`config.mk`:
```
export PLATFORM = ihp-sg13g2
export DESIGN_NAME = dma_rd_flat
export DESIGN_NICKNAME = d
export VERILOG_FILES = /design/src/rtl/dma_rd_if.sv /design/src/rtl/dma_rd.sv /design/src/flat_wrapper.sv
export SDC_FILE = /design/constraint.sdc
export NUM_CORES = 1
export LEC_CHECK = 0
export ABC_CLOCK_PERIOD_IN_PS = 1700
export BUFFER_PORTS_ARGS = -buffer_cell sg13g2_buf_2
export CAP_MARGIN = 20
export CELL_PAD_IN_SITES_DETAIL_PLACEMENT = 0
export CELL_PAD_IN_SITES_GLOBAL_PLACEMENT = 1
export CORE_MARGIN = 20
export CORE_UTILIZATION = 46
export CTS_BUF_LIST = sg13g2_buf_4 sg13g2_buf_8
export CTS_CLUSTER_SIZE = 8
export DETAILED_ROUTE_END_ITERATION = 16
export GPL_TIMING_DRIVEN = 0
export PLACE_DENSITY_LB_ADDON = 0.05
export SLEW_MARGIN = 20
export SYNTH_ARGS = -nofsm -noshare
export SYNTH_HDL_FRONTEND = slang
export SYNTH_SLANG_ARGS = --single-unit
```
`constraint.sdc`:
```
create_clock -name clk -period 1.7 [get_ports clk]
set_input_delay 0.17 -clock clk [delete_from_list [all_inputs] [get_ports clk]]
set_output_delay 0.17 -clock clk [all_outputs]
set_load 0.05 [all_outputs]
```
`src/rtl/dma_rd_if.sv`:
```
`default_nettype none
// ------------------------------------------------------------------
// dma_rd_if : AXI4 read-address and read-data channels of the read DMA
// Revision  : 1.0
// ------------------------------------------------------------------
interface dma_rd_if #(
  parameter int AXI_DATA_WIDTH = 32,
  parameter int AXI_ADDR_WIDTH = 32,
  parameter int AXI_ID_WIDTH   = 8
);
  logic [AXI_ID_WIDTH-1:0]   m_axi_arid;
  logic [AXI_ADDR_WIDTH-1:0] m_axi_araddr;
  logic [7:0]                m_axi_arlen;
  logic [2:0]                m_axi_arsize;
  logic [1:0]                m_axi_arburst;
  logic                      m_axi_arlock;
  logic [3:0]                m_axi_arcache;
  logic [2:0]                m_axi_arprot;
  logic                      m_axi_arvalid;
  logic                      m_axi_arready;
  logic [AXI_ID_WIDTH-1:0]   m_axi_rid;
  logic [AXI_DATA_WIDTH-1:0] m_axi_rdata;
  logic [1:0]                m_axi_rresp;
  logic                      m_axi_rlast;
  logic                      m_axi_rvalid;
  logic                      m_axi_rready;

  modport master (
    output m_axi_arid, m_axi_araddr, m_axi_arlen, m_axi_arsize, m_axi_arburst,
           m_axi_arlock, m_axi_arcache, m_axi_arprot, m_axi_arvalid, m_axi_rready,
    input  m_axi_arready, m_axi_rid, m_axi_rdata, m_axi_rresp, m_axi_rlast, m_axi_rvalid
  );

  modport slave (
    input  m_axi_arid, m_axi_araddr, m_axi_arlen, m_axi_arsize, m_axi_arburst,
           m_axi_arlock, m_axi_arcache, m_axi_arprot, m_axi_arvalid, m_axi_rready,
    output m_axi_arready, m_axi_rid, m_axi_rdata, m_axi_rresp, m_axi_rlast, m_axi_rvalid
  );
endinterface
`default_nettype wire

```
`src/rtl/dma_rd.sv`:
```
`default_nettype none
// ------------------------------------------------------------------
// dma_rd   : AXI4 read-master DMA; queued (addr,len) commands become
//            4 KB-safe INCR bursts whose data is forwarded as a stream
// Revision : 1.0
// ------------------------------------------------------------------
module dma_rd #(
  parameter int AXI_DATA_WIDTH    = 32,
  parameter int AXI_ADDR_WIDTH    = 32,
  parameter int AXI_ID_WIDTH      = 8,
  parameter int CONFIG_LEN_WIDTH  = 9,
  parameter int OUTSTANDING_COUNT = 2,
  parameter int MAX_BURST         = 16
) (
  input  logic                        clk,
  input  logic                        rst_n,
  dma_rd_if.master                    axi,
  output logic [AXI_DATA_WIDTH-1:0]   data_out,
  output logic                        valid_out,
  output logic                        last_out,
  input  logic                        ready_in,
  input  logic                        config_valid,
  output logic                        config_ready,
  output logic                        config_empty,
  input  logic [CONFIG_LEN_WIDTH-1:0] config_len,
  input  logic [AXI_ADDR_WIDTH-1:0]   config_addr,
  output logic                        err
);

  localparam int BYTES  = AXI_DATA_WIDTH / 8;
  localparam int BSHIFT = $clog2(BYTES);
  localparam int PTR_W  = (OUTSTANDING_COUNT > 1) ? $clog2(OUTSTANDING_COUNT) : 1;
  localparam int CNT_W  = $clog2(OUTSTANDING_COUNT + 1);
  localparam logic [AXI_ADDR_WIDTH-1:0] ALIGN_MASK = ~AXI_ADDR_WIDTH'(BYTES - 1);

  typedef enum logic [1:0] {IDLE = 2'd0, ADDR = 2'd1, DATA = 2'd2} state_t;

  state_t                      state_q, state_d;
  logic [AXI_ADDR_WIDTH-1:0]   cur_addr_q, cur_addr_d;
  logic [CONFIG_LEN_WIDTH-1:0] remaining_q, remaining_d;
  logic [8:0]                  burst_q, burst_d;
  logic                        arvalid_q, arvalid_d;
  logic [AXI_DATA_WIDTH-1:0]   data_out_q, data_out_d;
  logic                        valid_out_q, valid_out_d;
  logic                        last_out_q, last_out_d;
  logic                        err_q, err_d;

  logic [AXI_ADDR_WIDTH-1:0]   q_addr_q [OUTSTANDING_COUNT];
  logic [AXI_ADDR_WIDTH-1:0]   q_addr_d [OUTSTANDING_COUNT];
  logic [CONFIG_LEN_WIDTH-1:0] q_len_q  [OUTSTANDING_COUNT];
  logic [CONFIG_LEN_WIDTH-1:0] q_len_d  [OUTSTANDING_COUNT];
  logic [PTR_W-1:0]            wr_ptr_q, wr_ptr_d, rd_ptr_q, rd_ptr_d;
  logic [CNT_W-1:0]            count_q, count_d;

  logic                        q_empty, q_full, push, pop, ar_hs, r_hs, rready;
  logic [AXI_ADDR_WIDTH-1:0]   head_addr;
  logic [CONFIG_LEN_WIDTH-1:0] head_len;
  logic                        unused_rid;

  // Largest burst allowed by remaining length, burst cap and distance to the 4 KB page end.
  function automatic logic [8:0] calc_burst(input logic [AXI_ADDR_WIDTH-1:0] addr,
                                            input logic [CONFIG_LEN_WIDTH-1:0] rem);
    logic [12:0] room;
    logic [31:0] b;
    room = (13'd4096 - {1'b0, addr[11:0]}) >> BSHIFT;
    b    = 32'(MAX_BURST);
    if (32'(rem) < b)  b = 32'(rem);
    if (32'(room) < b) b = 32'(room);
    return b[8:0];
  endfunction

  function automatic logic [PTR_W-1:0] ptr_inc(input logic [PTR_W-1:0] p);
    if (p == PTR_W'(OUTSTANDING_COUNT - 1)) return '0;
    return p + PTR_W'(1);
  endfunction

  assign q_empty      = (count_q == '0);
  assign q_full       = (count_q == CNT_W'(OUTSTANDING_COUNT));
  assign pop          = (state_q == IDLE) && !q_empty;
  assign config_ready = !q_full || pop;
  assign push         = config_valid && config_ready;
  assign head_addr    = q_addr_q[rd_ptr_q] & ALIGN_MASK;
  assign head_len     = q_len_q[rd_ptr_q];
  assign ar_hs        = arvalid_q && axi.m_axi_arready;
  assign rready       = (state_q == DATA) && (!valid_out_q || ready_in);
  assign r_hs         = axi.m_axi_rvalid && rready;
  assign unused_rid   = ^axi.m_axi_rid;

  assign axi.m_axi_arid    = '0;
  assign axi.m_axi_araddr  = cur_addr_q;
  assign axi.m_axi_arlen   = 8'(burst_q - 9'd1);
  assign axi.m_axi_arsize  = 3'(BSHIFT);
  assign axi.m_axi_arburst = 2'b01;
  assign axi.m_axi_arlock  = 1'b0;
  assign axi.m_axi_arcache = 4'b0011;
  assign axi.m_axi_arprot  = 3'b000;
  assign axi.m_axi_arvalid = arvalid_q;
  assign axi.m_axi_rready  = rready;

  assign data_out     = data_out_q;
  assign valid_out    = valid_out_q;
  assign last_out     = last_out_q;
  assign err          = err_q;
  assign config_empty = q_empty && (state_q == IDLE) && !valid_out_q;

  always_comb begin
    q_addr_d = q_addr_q;
    q_len_d  = q_len_q;
    wr_ptr_d = wr_ptr_q;
    rd_ptr_d = rd_ptr_q;
    count_d  = count_q;
    // When full, a push overwrites the slot being popped this cycle; the head is already read.
    if (push) begin
      q_addr_d[wr_ptr_q] = config_addr;
      q_len_d[wr_ptr_q]  = config_len;
      wr_ptr_d           = ptr_inc(wr_ptr_q);
    end
    if (pop) rd_ptr_d = ptr_inc(rd_ptr_q);
    case ({push, pop})
      2'b10:   count_d = count_q + CNT_W'(1);
      2'b01:   count_d = count_q - CNT_W'(1);
      default: count_d = count_q;
    endcase
  end

  always_comb begin
    state_d     = state_q;
    cur_addr_d  = cur_addr_q;
    remaining_d = remaining_q;
    burst_d     = burst_q;
    arvalid_d   = arvalid_q;
    data_out_d  = data_out_q;
    valid_out_d = valid_out_q;
    last_out_d  = last_out_q;
    err_d       = err_q || (r_hs && (axi.m_axi_rresp != 2'b00));

    if (r_hs) begin
      data_out_d  = axi.m_axi_rdata;
      valid_out_d = 1'b1;
      last_out_d  = axi.m_axi_rlast && (remaining_q == '0);
    end else if (ready_in) begin
      valid_out_d = 1'b0;
      last_out_d  = 1'b0;
    end

    case (state_q)
      IDLE: begin
        if (pop) begin
          cur_addr_d  = head_addr;
          remaining_d = head_len;
          if (head_len != '0) begin
            state_d   = ADDR;
            arvalid_d = 1'b1;
            burst_d   = calc_burst(head_addr, head_len);
          end
        end
      end
      ADDR: begin
        if (ar_hs) begin
          cur_addr_d  = cur_addr_q + (AXI_ADDR_WIDTH'(burst_q) << BSHIFT);
          remaining_d = remaining_q - CONFIG_LEN_WIDTH'(burst_q);
          arvalid_d   = 1'b0;
          state_d     = DATA;
        end
      end
      DATA: begin
        if (r_hs && axi.m_axi_rlast) begin
          if (remaining_q != '0) begin
            state_d   = ADDR;
            arvalid_d = 1'b1;
            burst_d   = calc_burst(cur_addr_q, remaining_q);
          end else begin
            state_d = IDLE;
          end
        end
      end
      default: state_d = IDLE;
    endcase
  end

  always_ff @(posedge clk or negedge rst_n) begin
    if (!rst_n) begin
      state_q     <= IDLE;
      cur_addr_q  <= '0;
      remaining_q <= '0;
      burst_q     <= 9'd1;
      arvalid_q   <= 1'b0;
      data_out_q  <= '0;
      valid_out_q <= 1'b0;
      last_out_q  <= 1'b0;
      err_q       <= 1'b0;
      wr_ptr_q    <= '0;
      rd_ptr_q    <= '0;
      count_q     <= '0;
      for (int i = 0; i < OUTSTANDING_COUNT; i++) begin
        q_addr_q[i] <= '0;
        q_len_q[i]  <= '0;
      end
    end else begin
      state_q     <= state_d;
      cur_addr_q  <= cur_addr_d;
      remaining_q <= remaining_d;
      burst_q     <= burst_d;
      arvalid_q   <= arvalid_d;
      data_out_q  <= data_out_d;
      valid_out_q <= valid_out_d;
      last_out_q  <= last_out_d;
      err_q       <= err_d;
      wr_ptr_q    <= wr_ptr_d;
      rd_ptr_q    <= rd_ptr_d;
      count_q     <= count_d;
      q_addr_q    <= q_addr_d;
      q_len_q     <= q_len_d;
    end
  end

endmodule
`default_nettype wire

```
`src/flat_wrapper.sv`:
```
// flat-port wrapper written by rule: the top's interface ports become plain ports
module dma_rd_flat 
#(
  parameter int AXI_DATA_WIDTH    = 32,
  parameter int AXI_ADDR_WIDTH    = 32,
  parameter int AXI_ID_WIDTH      = 8,
  parameter int CONFIG_LEN_WIDTH  = 9,
  parameter int OUTSTANDING_COUNT = 2,
  parameter int MAX_BURST         = 16
)
  (clk, rst_n, data_out, valid_out, last_out, ready_in, config_valid, config_ready, config_empty, config_len, config_addr, err, axi_m_axi_arid, axi_m_axi_araddr, axi_m_axi_arlen, axi_m_axi_arsize, axi_m_axi_arburst, axi_m_axi_arlock, axi_m_axi_arcache, axi_m_axi_arprot, axi_m_axi_arvalid, axi_m_axi_rready, axi_m_axi_arready, axi_m_axi_rid, axi_m_axi_rdata, axi_m_axi_rresp, axi_m_axi_rlast, axi_m_axi_rvalid);
  dma_rd_if #(.AXI_DATA_WIDTH(AXI_DATA_WIDTH), .AXI_ADDR_WIDTH(AXI_ADDR_WIDTH), .AXI_ID_WIDTH(AXI_ID_WIDTH)) axi_i ();
  input  logic clk;
  input  logic rst_n;
  output logic [AXI_DATA_WIDTH-1:0] data_out;
  output logic valid_out;
  output logic last_out;
  input  logic ready_in;
  input  logic config_valid;
  output logic config_ready;
  output logic config_empty;
  input  logic [CONFIG_LEN_WIDTH-1:0] config_len;
  input  logic [AXI_ADDR_WIDTH-1:0] config_addr;
  output logic err;
  output wire logic [$bits(axi_i.m_axi_arid)-1:0] axi_m_axi_arid;
  output wire logic [$bits(axi_i.m_axi_araddr)-1:0] axi_m_axi_araddr;
  output wire logic [$bits(axi_i.m_axi_arlen)-1:0] axi_m_axi_arlen;
  output wire logic [$bits(axi_i.m_axi_arsize)-1:0] axi_m_axi_arsize;
  output wire logic [$bits(axi_i.m_axi_arburst)-1:0] axi_m_axi_arburst;
  output wire logic [$bits(axi_i.m_axi_arlock)-1:0] axi_m_axi_arlock;
  output wire logic [$bits(axi_i.m_axi_arcache)-1:0] axi_m_axi_arcache;
  output wire logic [$bits(axi_i.m_axi_arprot)-1:0] axi_m_axi_arprot;
  output wire logic [$bits(axi_i.m_axi_arvalid)-1:0] axi_m_axi_arvalid;
  output wire logic [$bits(axi_i.m_axi_rready)-1:0] axi_m_axi_rready;
  input wire logic [$bits(axi_i.m_axi_arready)-1:0] axi_m_axi_arready;
  input wire logic [$bits(axi_i.m_axi_rid)-1:0] axi_m_axi_rid;
  input wire logic [$bits(axi_i.m_axi_rdata)-1:0] axi_m_axi_rdata;
  input wire logic [$bits(axi_i.m_axi_rresp)-1:0] axi_m_axi_rresp;
  input wire logic [$bits(axi_i.m_axi_rlast)-1:0] axi_m_axi_rlast;
  input wire logic [$bits(axi_i.m_axi_rvalid)-1:0] axi_m_axi_rvalid;
  assign axi_m_axi_arid = axi_i.m_axi_arid;
  assign axi_m_axi_araddr = axi_i.m_axi_araddr;
  assign axi_m_axi_arlen = axi_i.m_axi_arlen;
  assign axi_m_axi_arsize = axi_i.m_axi_arsize;
  assign axi_m_axi_arburst = axi_i.m_axi_arburst;
  assign axi_m_axi_arlock = axi_i.m_axi_arlock;
  assign axi_m_axi_arcache = axi_i.m_axi_arcache;
  assign axi_m_axi_arprot = axi_i.m_axi_arprot;
  assign axi_m_axi_arvalid = axi_i.m_axi_arvalid;
  assign axi_m_axi_rready = axi_i.m_axi_rready;
  assign axi_i.m_axi_arready = axi_m_axi_arready;
  assign axi_i.m_axi_rid = axi_m_axi_rid;
  assign axi_i.m_axi_rdata = axi_m_axi_rdata;
  assign axi_i.m_axi_rresp = axi_m_axi_rresp;
  assign axi_i.m_axi_rlast = axi_m_axi_rlast;
  assign axi_i.m_axi_rvalid = axi_m_axi_rvalid;
  dma_rd #(.AXI_DATA_WIDTH(AXI_DATA_WIDTH), .AXI_ADDR_WIDTH(AXI_ADDR_WIDTH), .AXI_ID_WIDTH(AXI_ID_WIDTH), .CONFIG_LEN_WIDTH(CONFIG_LEN_WIDTH), .OUTSTANDING_COUNT(OUTSTANDING_COUNT), .MAX_BURST(MAX_BURST)) u_core (.clk(clk), .rst_n(rst_n), .axi(axi_i), .data_out(data_out), .valid_out(valid_out), .last_out(last_out), .ready_in(ready_in), .config_valid(config_valid), .config_ready(config_ready), .config_empty(config_empty), .config_len(config_len), .config_addr(config_addr), .err(err));
endmodule
```
**Word level (Yosys, flattened, before mapping)**

Cells that the tools add are included.

- Register bits after elaboration: 174
- Bits of input ports: 90
- Output and inout port bits: 100
- Word-level logic and storage cells: 133

- Add/subtract/negate cells: 9
- $lt $le $gt $ge: 7
- Eq/ne operators: 10
- Multiplexer cells: 57
- Bitwise logic cells: 2
- Reductions and logical operators: 32

Operator list:

| cell | count |
|---|---|
| two-way mux 32 bit | 12 |
| two-way mux 9 bit | 14 |
| bitwise mux 64 bit | 1 |
| less-than comparator 11 x 32 -> 1 bit | 2 |
| one-hot mux 32 bit (2 select lines) | 1 |
| one-hot mux 9 bit (2 select lines) | 2 |
| adder 32 x 11 -> 32 bit | 1 |
| demux 32 bit (select 1 bit) | 1 |
| subtractor 13 x 12 -> 13 bit, first input constant | 2 |
| bitwise mux 18 bit | 1 |
| less-than comparator 9 x 5 -> 1 bit, second input constant | 2 |
| nonzero test 9 bit | 2 |
| two-way mux 1 bit | 17 |
| logical AND 1 bit | 11 |
| nonzero test 2 bit | 5 |
| demux 9 bit (select 1 bit) | 1 |
| logical NOT 9 bit | 1 |
| subtractor 9 bit | 1 |
| two-way mux 2 bit | 4 |
| subtractor 8 x 1 -> 8 bit, second input constant | 1 |
| == test 2 bit, second input constant | 3 |
| != test 2 bit, second input constant | 3 |
| one-hot mux 2 bit (3 select lines) | 1 |
| AND reduction 6 bit | 1 |
| 17 further kinds | 27 |

**Depth between registers and ports, before layout**

Gate-level depths: netlist (run 1).

- Depth in word-level cells: 14
- Mapped depth: 11
- Gate-level depth less buffers: 7

**Worst setup path after synthesis (run 1)**

OpenSTA, ideal clock, no wires.

- Path type: reg2reg
- Start point: register u_core.state_q[1]
- End point: register u_core.q_len_q[1] (netlist name)
- Library setup time: 122 ps
- Arrival time: 1,527 ps
- Required time: 1,578 ps
- Slack: 52 ps
- Stages on the path, launching flop included: 10
- Path buffers: 5
- Clock period less this slack: 1,648 ps
- Cell sequence: dfrbpq_1 -> buf_8 -> or2_1 -> buf_2 -> nand3b_1 -> nand3_1 -> buf_1 -> buf_2 -> buf_2 -> mux2_1

- Word-level cells in the longest chain between the ends: 4

RTL lines:

| item | RTL line | RTL |
|---|---|---|
| start, declared | dma_rd.sv:38 | `state_t state_q, state_d;` |
| start signal, assigned | dma_rd.sv:200 | `state_q <= state_d;` |
| logical NOT 2 bit | dma_rd.sv:79 | `assign pop = (state_q == IDLE) && !q_empty;` |
| logical AND 1 bit | dma_rd.sv:79 |  |
| logical OR 1 bit | dma_rd.sv:80 | `assign config_ready = !q_full \|\| pop;` |
| named net config_ready | flat_wrapper.sv:20 | `output logic config_ready;` |
| logical AND 1 bit | dma_rd.sv:81 | `assign push = config_valid && config_ready;` |
| end signal, assigned | dma_rd.sv:213 | `q_len_q <= q_len_d;` |
| end, declared | dma_rd.sv:50 | `logic [CONFIG_LEN_WIDTH-1:0] q_len_q [OUTSTANDING_COUNT];` |

The timed path passes the listed nets, and every way through them passes these cells.
A chain may end at the register's enable or synchronous reset.

**Worst setup path after layout (run 1)**

- Start point: register u_core.cur_addr_q[9] (netlist: u_core.axi.m_axi_araddr[9])
- End point: register u_core.cur_addr_q[30] (netlist: u_core.axi.m_axi_araddr[30])

- Word-level cells in the longest chain between the ends: 3

RTL lines:

| item | RTL line | RTL |
|---|---|---|
| start, declared | dma_rd.sv:39 | `logic [AXI_ADDR_WIDTH-1:0] cur_addr_q, cur_addr_d;` |
| start signal, assigned | dma_rd.sv:201 | `cur_addr_q <= cur_addr_d;` |
| adder 32 x 11 -> 32 bit | dma_rd.sv:160 | `cur_addr_d = cur_addr_q + (AXI_ADDR_WIDTH'(burst_q) << BSHIFT);` |
| two-way mux 32 bit | dma_rd.sv:159 | `if (ar_hs) begin` |
| one-hot mux 32 bit (2 select lines) | dma_rd.sv:146 | `case (state_q)` |

Every way passes these cells. The select of a mux whose other input is x is not followed.

==> metrics, run 1 <==
Switching Share 0.350; ANT nets after route 0; Clock transition at path regs 0.03 ns; Logic pwr share 0.441; final-report max-slew violation count 0; Iteration-0 DRC Markers 265; Area growth syn-to-layout 23.8%; RSZ-0062 raised after global routing true; H-tree Lvls 5; largest net degree at the start of global routing 17; deepest clock path buffer count 3; clk sinks 164; initial antenna violation count 0; CP Capture Type flop; I/O pin count 190; pre-CTS WS -0.525 ns; CTS tree built; worst vdd ir 20.0 mV; Global Route Usage Sum 0.103; Worst-Skew Late Latency 0.31 ns; Hold Path Class in2reg; Mapped Cells 888; final WL 40.6 mm; drt pass-1 iters 4; largest family of logic cells by synthesized area simple AND/OR/NAND/NOR gates; XOR/XNOR Fraction of Synth Area 0.0178; critical path data arrival time 1.76 ns; flops & latches, synth 164; share of layout cells above drive strength 1 0.267; root buffer cell buf_8; Die X 228 µm; row cnt 49; Clock Skew 0.00817 ns; CTS buffer count 49; simple-gate share of the synthesized area 0.163; share of power burned in registers 0.405; Leak 1050 nW; Slew @ Worst Pin 0.336 ns; Starting Density 0.468; CP Data Required Time 1.85 ns; Final HPWL DP 31.8 mm; final worst path period need 1.61 ns; pins over their fanout limit 1; Tcrit/Tclk final 0.945; post-synthesis cell type count 41; Critical Setup Path Class reg2reg; gr ovfl total 0; sequential element share of the synthesized area 0.494; Max FO, Critical Path 6; outcome finished with violations; Pint 0.0141 W; Maximum Capacitance Violations 0; failing checks fanout limit; Final Hold Vio Count 0; final setup fails 0; mapped cell area 16300 µm²; clock network fraction of total power 0.153; Pwr per Cell Area 1080 nW/µm²; hold_buf cts 0; setup TNS 0 ns; worst rel slew slack 0.866; height of the die 228 µm; vias in the first global route 7964; PnR worst setup slack 0.0927 ns; Post-route DRC 0; Net Switching 0.00760 W; commonest register cell after synthesis dfrbpq_1; Ys Warns 1; CP startpoint kind flop; first-pass GRT wire length 59.8 mm; die area 52000 µm²; num tapcells 0; post-synthesis compound-gate area fraction 0.107; mean post-synth cell area 18.3 µm²; drt wl/cell 33.3 µm; Fillers 1883; Final Net Count 1306; # port buffers 155; core region area 34800 µm²; sequential cell area 8050 µm²; Diodes inserted 0; area of the multi-input gates 7160 µm²; via count 7518; Max Fclk 622 MHz; Vias/cell 6.17; GPL Wtd Cong 0.579; post-synthesis mux area share 0.147
## worst max-delay path: stages (launching register included)
cell and delay, ns:
dfrbpq_2 0.21, nand4_1 0.14, buf_4 0.12, nor2_2 0.06, nand4_1 0.12, buf_4 0.11
or4_1 0.16, buf_4 0.10, nor3_2 0.19, nand2_2 0.08, a221oi_1 0.16
## logic make-up after synthesis
group | count (synthesis)
other cells | 2
buf+inv | 129
simple gates | 275
mux | 132
flops | 164
compound gates | 166
xor+xnor | 20
## synthesized netlist by cell type (2+ instances only)
master / instances / area share
nand3b_1: 7 / 0.0055
a22oi_1: 25 / 0.017
buf_4: 7 / 0.0062
nand3_1: 28 / 0.016
nor2b_2: 3 / 0.0023
nor3_1: 21 / 0.012
a221oi_1: 23 / 0.021
and3_1: 3 / 0.0023
buf_8: 6 / 0.0087
or2_1: 9 / 0.0050
o21ai_1: 71 / 0.040
or3_1: 2 / 0.0016
nand4_1: 8 / 0.0054
buf_2: 24 / 0.013
nor2b_1: 18 / 0.010
inv_1: 33 / 0.011
nand2b_1: 31 / 0.017
and2_1: 10 / 0.0056
nor3_2: 8 / 0.0080
and4_1: 9 / 0.0080
nor2_1: 45 / 0.020
mux2_1: 132 / 0.15
buf_1: 57 / 0.025
or4_1: 6 / 0.0054
a21oi_1: 31 / 0.017
dfrbpq_1: 164 / 0.49
a21o_1: 15 / 0.012
nand2_1: 41 / 0.018
nor2_2: 5 / 0.0033
xor2_1: 5 / 0.0045
nor4_1: 12 / 0.0080
nor4_2: 5 / 0.0067
buf_16: 2 / 0.0056
xnor2_1: 15 / 0.013
## placed cells by master (no fill, tap or decap), types with 19 or more instances in the layout
| master | instances |
|---|---|
| nor2_1 | 39 |
| buf_1 | 126 |
| a21oi_1 | 27 |
| inv_1 | 36 |
| buf_2 | 193 |
| o21ai_1 | 71 |
| nor3_1 | 20 |
| a221oi_1 | 23 |
| mux2_1 | 131 |
| a22oi_1 | 25 |
| nand2_1 | 40 |
| nand2b_1 | 31 |
| tielo | 19 |
| buf_8 | 61 |
| dfrbpq_1 | 157 |
| nand3_1 | 28 |
## state kept, by name (all words and copies together) (netlist names), 2 cells and up
name and flops:
u_core.burst_q 5, u_core.axi.m_axi_araddr 30, u_core.q_addr_q 60, u_core.q_len_q 18, u_core.data_out 32, u_core.state_q 2, u_core.count_q 2, u_core.remaining_q 9
## path summary, 6_finish.rpt
kind	start	to	slack, ns	cells past startpoint
setup / recovery	u_core.axi.m_axi_araddr[9]	u_core.axi.m_axi_araddr[30]	0.09	10
hold / removal	axi_m_axi_rdata[30]	u_core.data_out[30]	0.06	2
setup reg to reg	u_core.axi.m_axi_araddr[9]	u_core.axi.m_axi_araddr[30]	0.09	10
hold reg to reg	u_core.err	u_core.err	0.28	2
max in group asynchronous	rst_n	u_core.axi.m_axi_araddr[30]	0.57	5
min in group asynchronous	rst_n	u_core.q_len_q[12]	0.40	3
## area by class of cell
class,instances,share of cell area
plain buffers,91,0.0435
multi-input cells,593,0.356
inverters,33,0.00901
clock inverters,4,0.00108
tie cells,23,0.00829
flip-flops and latches,164,0.399
clock buffers,49,0.0574
repair buffers,261,0.126
## metal layers
metal	wire length [µm]	vias up	global-route usage
Metal5	10	-	0
Metal4	892	2	0.000595
Metal3	20400	125	0.185
Metal2	19300	3504	0.231
Metal1	-	3887	-
## power by group through the flow
stage	Combinational, W	Sequential, W	Clock (W)
2_1_floorplan	0.00512	0.00971	0
3_3_place_gp	0.00859	0.00879	0
3_5_place_dp	0.00896	0.00878	0
4_1_cts	0.00929	0.00875	0.00334
5_1_grt	0.0103	0.00897	0.00351
6_report	0.00958	0.00880	0.00332
## through the flow
| stage | cells | total power (W) | util | instance area, µm² | hold slack (ns) |
|---|---|---|---|---|---|
| finish | 1218 | 0.0217 | 0.579 | 20100 | 0.0599 |
| global placement | 1064 | 0.0174 | 0.513 | 17800 | 0.273 |
| detailed placement | 1140 | 0.0177 | 0.529 | 18400 | 0.278 |
| global route | 1218 | 0.0228 | 0.579 | 20100 | 0.0264 |
| CTS | 1200 | 0.0214 | 0.570 | 19800 | 0.0329 |
| floorplan | 909 | 0.0148 | - | 16400 | 0.267 |
## timing repair
action                                  in CTS  in global routing
setup buffers                                7                 23
gates resized for setup                     52                 41
pin swaps                                    8                 21
cloned                                       0                  0
endpoints found under the setup margin      64                 61
(Power assumes the default switching activity.)
==> inputs of run 2 (changes only) <==
BUFFER_PORTS_ARGS = -buffer_cell sg13g2_buf_4   (was -buffer_cell sg13g2_buf_2)
==> metrics, run 2 (synthesized netlist as in run 1, its figures left out) <==
outcome finished with violations; failing checks fanout limit; final setup fails 0 (unchanged); via count 7554 (+0.48%); Final HPWL DP 31.9 mm (+0.31%); most frequent cells in the layout 172 x buf_4, 157 x dfrbpq_1, 131 x mux2_1, 120 x buf_1, 71 x o21ai_1; CTS buffer count 49 (unchanged); hold_buf cts 0 (unchanged); # port buffers 155 (unchanged); Buffers & Inverters on Critical Path 5 (+2); commonest non-fill, non-tap cell in the layout buf_4; Leak 1030 nW (-2.0%); Critical Setup Path Class reg2reg; initial antenna violation count 0 (unchanged); height of the die 228 µm (unchanged); Diodes inserted 0 (unchanged); die area 52000 µm² (unchanged); final WL 40.6 mm (about the same); Tcrit/Tclk final 0.964 (+0.0188); drt wl/cell 33.5 µm (+0.58%); Pwr per Cell Area 1060 nW/µm² (-1.9%); crit-path cells buf_16 -> or2_1 -> a221oi_1 -> buf_2 -> o21ai_1 -> a221oi_1 -> buf_8 -> buf_16 -> buf_16 -> nor2_2 -> o21ai_1 -> a21o_1; critical path data arrival time 1.83 ns (+0.07 ns); Clock Skew 0.00706 ns (-0.00111 ns); row cnt 49 (unchanged); clk sinks 164 (unchanged); largest net degree at the start of global routing 17 (unchanged); share of layout cells above drive strength 1 0.265 (-0.00176); Starting Density 0.468 (unchanged); Post-route DRC 0 (unchanged); Die X 228 µm (unchanged); CP most frequent cell buf_16; RSZ-0062 raised after global routing true; Vias/cell 6.24 (+1.1%); num tapcells 0 (unchanged); H-tree Lvls 5 (unchanged); CTS tree built; final worst path period need 1.64 ns (+0.0320 ns); first-pass GRT wire length 59.9 mm (+0.22%); core region area 34800 µm² (unchanged); Hold Path Class in2reg; Maximum Capacitance Violations 0 (unchanged); largest register by flop count u_core.q_addr_q; number of flip-flops in the largest register 60 (unchanged); Max FO, Critical Path 8 (+2); Final Hold Vio Count 0 (unchanged); fin util 0.602 (+0.0221); ANT nets after route 0 (unchanged); CP Capture Type flop; Slew @ Worst Pin 0.312 ns (-0.0238 ns); Area growth syn-to-layout 28.5%; I/O pin count 190 (unchanged); Crit path max-delay family compound AO/OA/AOI/OAI gates; CP max stage cell a221oi_1; Tot Pwr 0.0221 W (+1.9%); Final Net Count 1299 (-0.54%); worst rel slew slack 0.875 (+0.00948); CP startpoint kind flop; root buffer cell buf_8; CP Data Required Time 1.89 ns (+0.04 ns); final-report max-slew violation count 0 (unchanged); vias in the first global route 8048 (+1.1%); Max Fclk 610 MHz (-2.0%); gr ovfl total 0 (unchanged); GPL Wtd Cong 0.578 (-0.29%); drt pass-1 iters 4 (unchanged); Global Route Usage Sum 0.103 (about the same); Clock transition at path regs 0.03 ns (about the same); Worst-Skew Late Latency 0.31 ns (about the same); Iteration-0 DRC Markers 341 (+29%); pre-CTS WS -0.498 ns (+0.0271 ns); worst vdd ir 13.3 mV (-34%); CP peak stage delay 0.22 ns (about the same); deepest clock path buffer count 3 (unchanged); PnR worst setup slack 0.0607 ns (-0.0320 ns); pins over their fanout limit 1 (unchanged)
-- run 2: changes by cell type in the layout (fill, tap and decap cells not counted), sizes merged --
cell  before  now
buf      401  394
-- run 2: power by group --
part	switching (W)	internal (W)	total, W
Combinational	0.00549	0.00444	0.00993
Sequential	0.000950	0.00790	0.00885
Clock	0.00120	0.00212	0.00332
-- run 2: worst reg2reg max path, stage by stage, from the launching register on --
cell      delay (ns)
dfrbpq_2        0.21
buf_16          0.08
or2_1           0.11
a221oi_1        0.14
buf_2           0.13
o21ai_1         0.08
a221oi_1        0.22
buf_8           0.14
buf_16          0.07
buf_16          0.07
nor2_2          0.04
o21ai_1         0.10
a21o_1          0.12
-- run 2: path summary, 6_finish.rpt --
| path | startpoint | endpoint | slack, ns | depth (start not counted) |
|---|---|---|---|---|
| max | u_core.burst_q[1] | u_core.axi.m_axi_araddr[11] | 0.06 | 12 |
| min in group asynchronous | rst_n | u_core.q_len_q[12] | 0.47 | 3 |
| min | axi_m_axi_rdata[1] | u_core.data_out[1] | 0.06 | 2 |
| min reg2reg | u_core.err | u_core.err | 0.28 | 2 |
| max reg2reg | u_core.burst_q[1] | u_core.axi.m_axi_araddr[11] | 0.06 | 12 |
| max in group asynchronous | rst_n | u_core.data_out[18] | 0.56 | 5 |
-- run 2: final cells by class --
cell class	instances	area, µm²
Timing Repair Buffer	254	3310
Multi-Input combinational cell	593	7150
Clock inverter	4	21.8
Buffer	91	878
Clock buffer	49	1160
Inverter	33	181
Sequential cell	164	8050
Fill cell	1817	13800
Tie cell	23	167
-- run 2: metal layers --
| metal | part of all wire | wire [µm] | GRT usage | vias to the layer above |
|---|---|---|---|---|
| Metal5 | 0 | 0 | 0 | - |
| Metal1 | - | - | - | 3877 |
| Metal3 | 0.50 | 20100 | 0.186 | 139 |
| Metal4 | 0.022 | 909 | 0 | 0 |
| Metal2 | 0.48 | 19500 | 0.231 | 3538 |
-- run 2: stage by stage --
stage	hold WS (ns)	instances	instance area [µm²]	TNS [ns]
detailed placement	0.278	1140	19200	-18.51
global placement	0.278	1064	18700	0
CTS	0.0308	1199	20700	0
floorplan	0.267	909	16400	0
global route	0.0206	1211	20900	-0.317
finish	0.0555	1211	20900	0
-- run 2: repair_timing --
item | 4_1_cts | 5_1_grt
gates cloned | 0 | 0
setup buffers | 6 | 17
endpoints found under the setup margin | 63 | 59
pin swaps | 9 | 22
gates resized for setup | 56 | 33
==> inputs of run 3 (changes only) <==
HOLD_SLACK_MARGIN = 0.06   (was default)
==> metrics, run 3 (synthesized netlist as in run 1, its figures left out) <==
Final Hold Vio Count 0 (unchanged); routed wl Metal4 777 µm (-15%); largest net degree at the start of global routing 17 (unchanged); commonest non-fill, non-tap cell in the layout buf_4; Worst-Skew Late Latency 0.31 ns (about the same); Vias/cell 6.09 (-2.4%); CP max stage cell a221oi_1; largest register by flop count u_core.q_addr_q; Final Net Count 1373 (+5.7%); Diodes inserted 0 (unchanged); Metal3 wire length 20.1 mm (about the same); drt pass-1 iters 4 (unchanged); Clock Skew 0.00851 ns (+0.00145 ns); clk sinks 164 (unchanged); H-tree Lvls 5 (unchanged); CP peak stage delay 0.22 ns (about the same); Iteration-0 DRC Markers 345 (+1.2%); critical path data arrival time 1.82 ns (about the same); R2R cell count 12 (unchanged); fin util 0.637 (+0.0355); Die X 228 µm (unchanged); area post-placement 19200 µm² (unchanged); Tcrit/Tclk final 0.970 (+0.00524); failing checks fanout limit; Global Route Usage Sum 0.106 (+0.00250); worst vdd ir 15.4 mV (+16%); final setup fails 0 (unchanged); CP Data Required Time 1.88 ns (about the same); Area growth syn-to-layout 36.1%; most frequent cells in the layout 172 x buf_4, 157 x dfrbpq_1, 131 x mux2_1, 121 x buf_1, 74 x dlygate4sd3_1; deepest clock path buffer count 3 (unchanged); CTS buffer count 49 (unchanged); first-pass GRT wire length 61.8 mm (+3.2%); CTS tree built; worst rel slew slack 0.869 (-0.00647); core region area 34800 µm² (unchanged); num tapcells 0 (unchanged); pins over their fanout limit 1 (unchanged); cell area after layout 22100 µm² (+5.9%); height of the die 228 µm (unchanged); initial antenna violation count 0 (unchanged); final worst path period need 1.65 ns (+0.00890 ns); CP startpoint kind flop; Slew @ Worst Pin 0.329 ns (+0.0162 ns); final-report max-slew violation count 0 (unchanged); Fillers 1713 (-5.7%); drt wl/cell 32.3 µm (-3.5%); share of layout cells above drive strength 1 0.250 (-0.0153); CP Capture Type flop; vias in the first global route 8406 (+4.4%); row cnt 49 (unchanged); number of flip-flops in the largest register 60 (unchanged); die area 52000 µm² (unchanged); Post-route DRC 0 (unchanged); Max FO, Critical Path 8 (unchanged); WL Metal2 20.6 mm (+5.6%); Maximum Capacitance Violations 0 (unchanged); I/O pin count 190 (unchanged); Max Fclk 607 MHz (-0.54%); setup TNS 0 ns (unchanged); RSZ-0062 raised after global routing true; Hold Path Class in2reg; Pwr per Cell Area 1010 nW/µm² (-4.8%); via count 7820 (+3.5%); Critical Setup Path Class reg2reg; ANT nets after route 0 (unchanged); gr ovfl total 0 (unchanged); Starting Density 0.468 (unchanged); Leak 980 nW (-4.5%); crit-path cells buf_16 -> or2_1 -> a221oi_1 -> buf_2 -> o21ai_1 -> a221oi_1 -> buf_8 -> buf_16 -> buf_16 -> nor2_2 -> mux2_1 -> a22oi_1; Final HPWL DP 31.9 mm (unchanged); root buffer cell buf_8; Clock transition at path regs 0.03 ns (about the same); GPL Wtd Cong 0.578 (unchanged); worst hold margin 0.124 ns (+0.0690 ns); outcome finished with violations; Worst Hold Depth 3 (+1); final WL 41.6 mm (+2.4%); CP most frequent cell buf_16; # port buffers 155 (unchanged)
## run 3: changes by cell type in the layout (fill, tap and decap cells not counted), sizes merged
cell         change
dlygate4sd3     +74
## run 3: routing by layer
| metal | track usage | up-vias | share of wire |
|---|---|---|---|
| Metal5 | 0 | - | 0.00053 |
| Metal4 | 0 | 5 | 0.019 |
| Metal3 | 0.185 | 139 | 0.48 |
| Metal2 | 0.243 | 3650 | 0.50 |
| Metal1 | - | 4026 | - |
## run 3: final cells by class
cell class	count	area (µm²)	area share
clock inverters	4	21.8	0.000983
clock buffers	49	1160	0.0522
plain buffers	91	878	0.0397
flip-flops and latches	164	8050	0.363
repair buffers	328	4540	0.205
multi-input cells	593	7160	0.323
inverters	33	181	0.00819
tie cells	23	167	0.00754
## run 3: power by group
group / total (W) / switching, W / internal, W
registers: 0.00885 / 0.000953 / 0.00790
logic: 0.0101 / 0.00553 / 0.00456
clock network: 0.00332 / 0.00121 / 0.00212
total: 0.0223 / 0.00769 / 0.0146
## run 3: repair_timing
| item | 4_1_cts | 5_1_grt |
|---|---|---|
| resized for setup | 56 | 34 |
| pin swaps | 9 | 26 |
| setup buffers | 6 | 19 |
| hold endpoints to repair | 111 | 0 |
| endpoints found under the setup margin | 63 | 59 |
| hold buffers | 74 | 0 |
## run 3: per-stage QoR
stage	worst slack [ns]	power [W]	cells
after floorplan	0.0515	0.0148	909
after global placement	0.0181	0.0178	1064
after detailed placement	-0.498	0.0182	1140
after CTS	0.000730	0.0220	1273
after global routing	-0.0808	0.0233	1285
final	0.0518	0.0223	1285
## run 3: final timing paths
kind,slack [ns],start,end
max in group asynchronous,0.60,rst_n,u_core.data_out[13]
worst max-delay path,0.05,u_core.burst_q[1],u_core.axi.m_axi_araddr[14]
worst min-delay path,0.12,axi_m_axi_arready,u_core.state_q[0]
worst min register to register,0.29,u_core.err,u_core.err
min in group asynchronous,0.44,rst_n,u_core.q_len_q[12]
worst max register to register,0.05,u_core.burst_q[1],u_core.axi.m_axi_araddr[14]
## run 3: critical path, delay by kind of cell, from the launching register on
kind,cells,cell delay [ns]
AOI/OAI and AO/OA,4,0.52
buffers and inverters,5,0.49
DFF,1,0.21
muxes,1,0.13
and+or+nand+nor,2,0.15
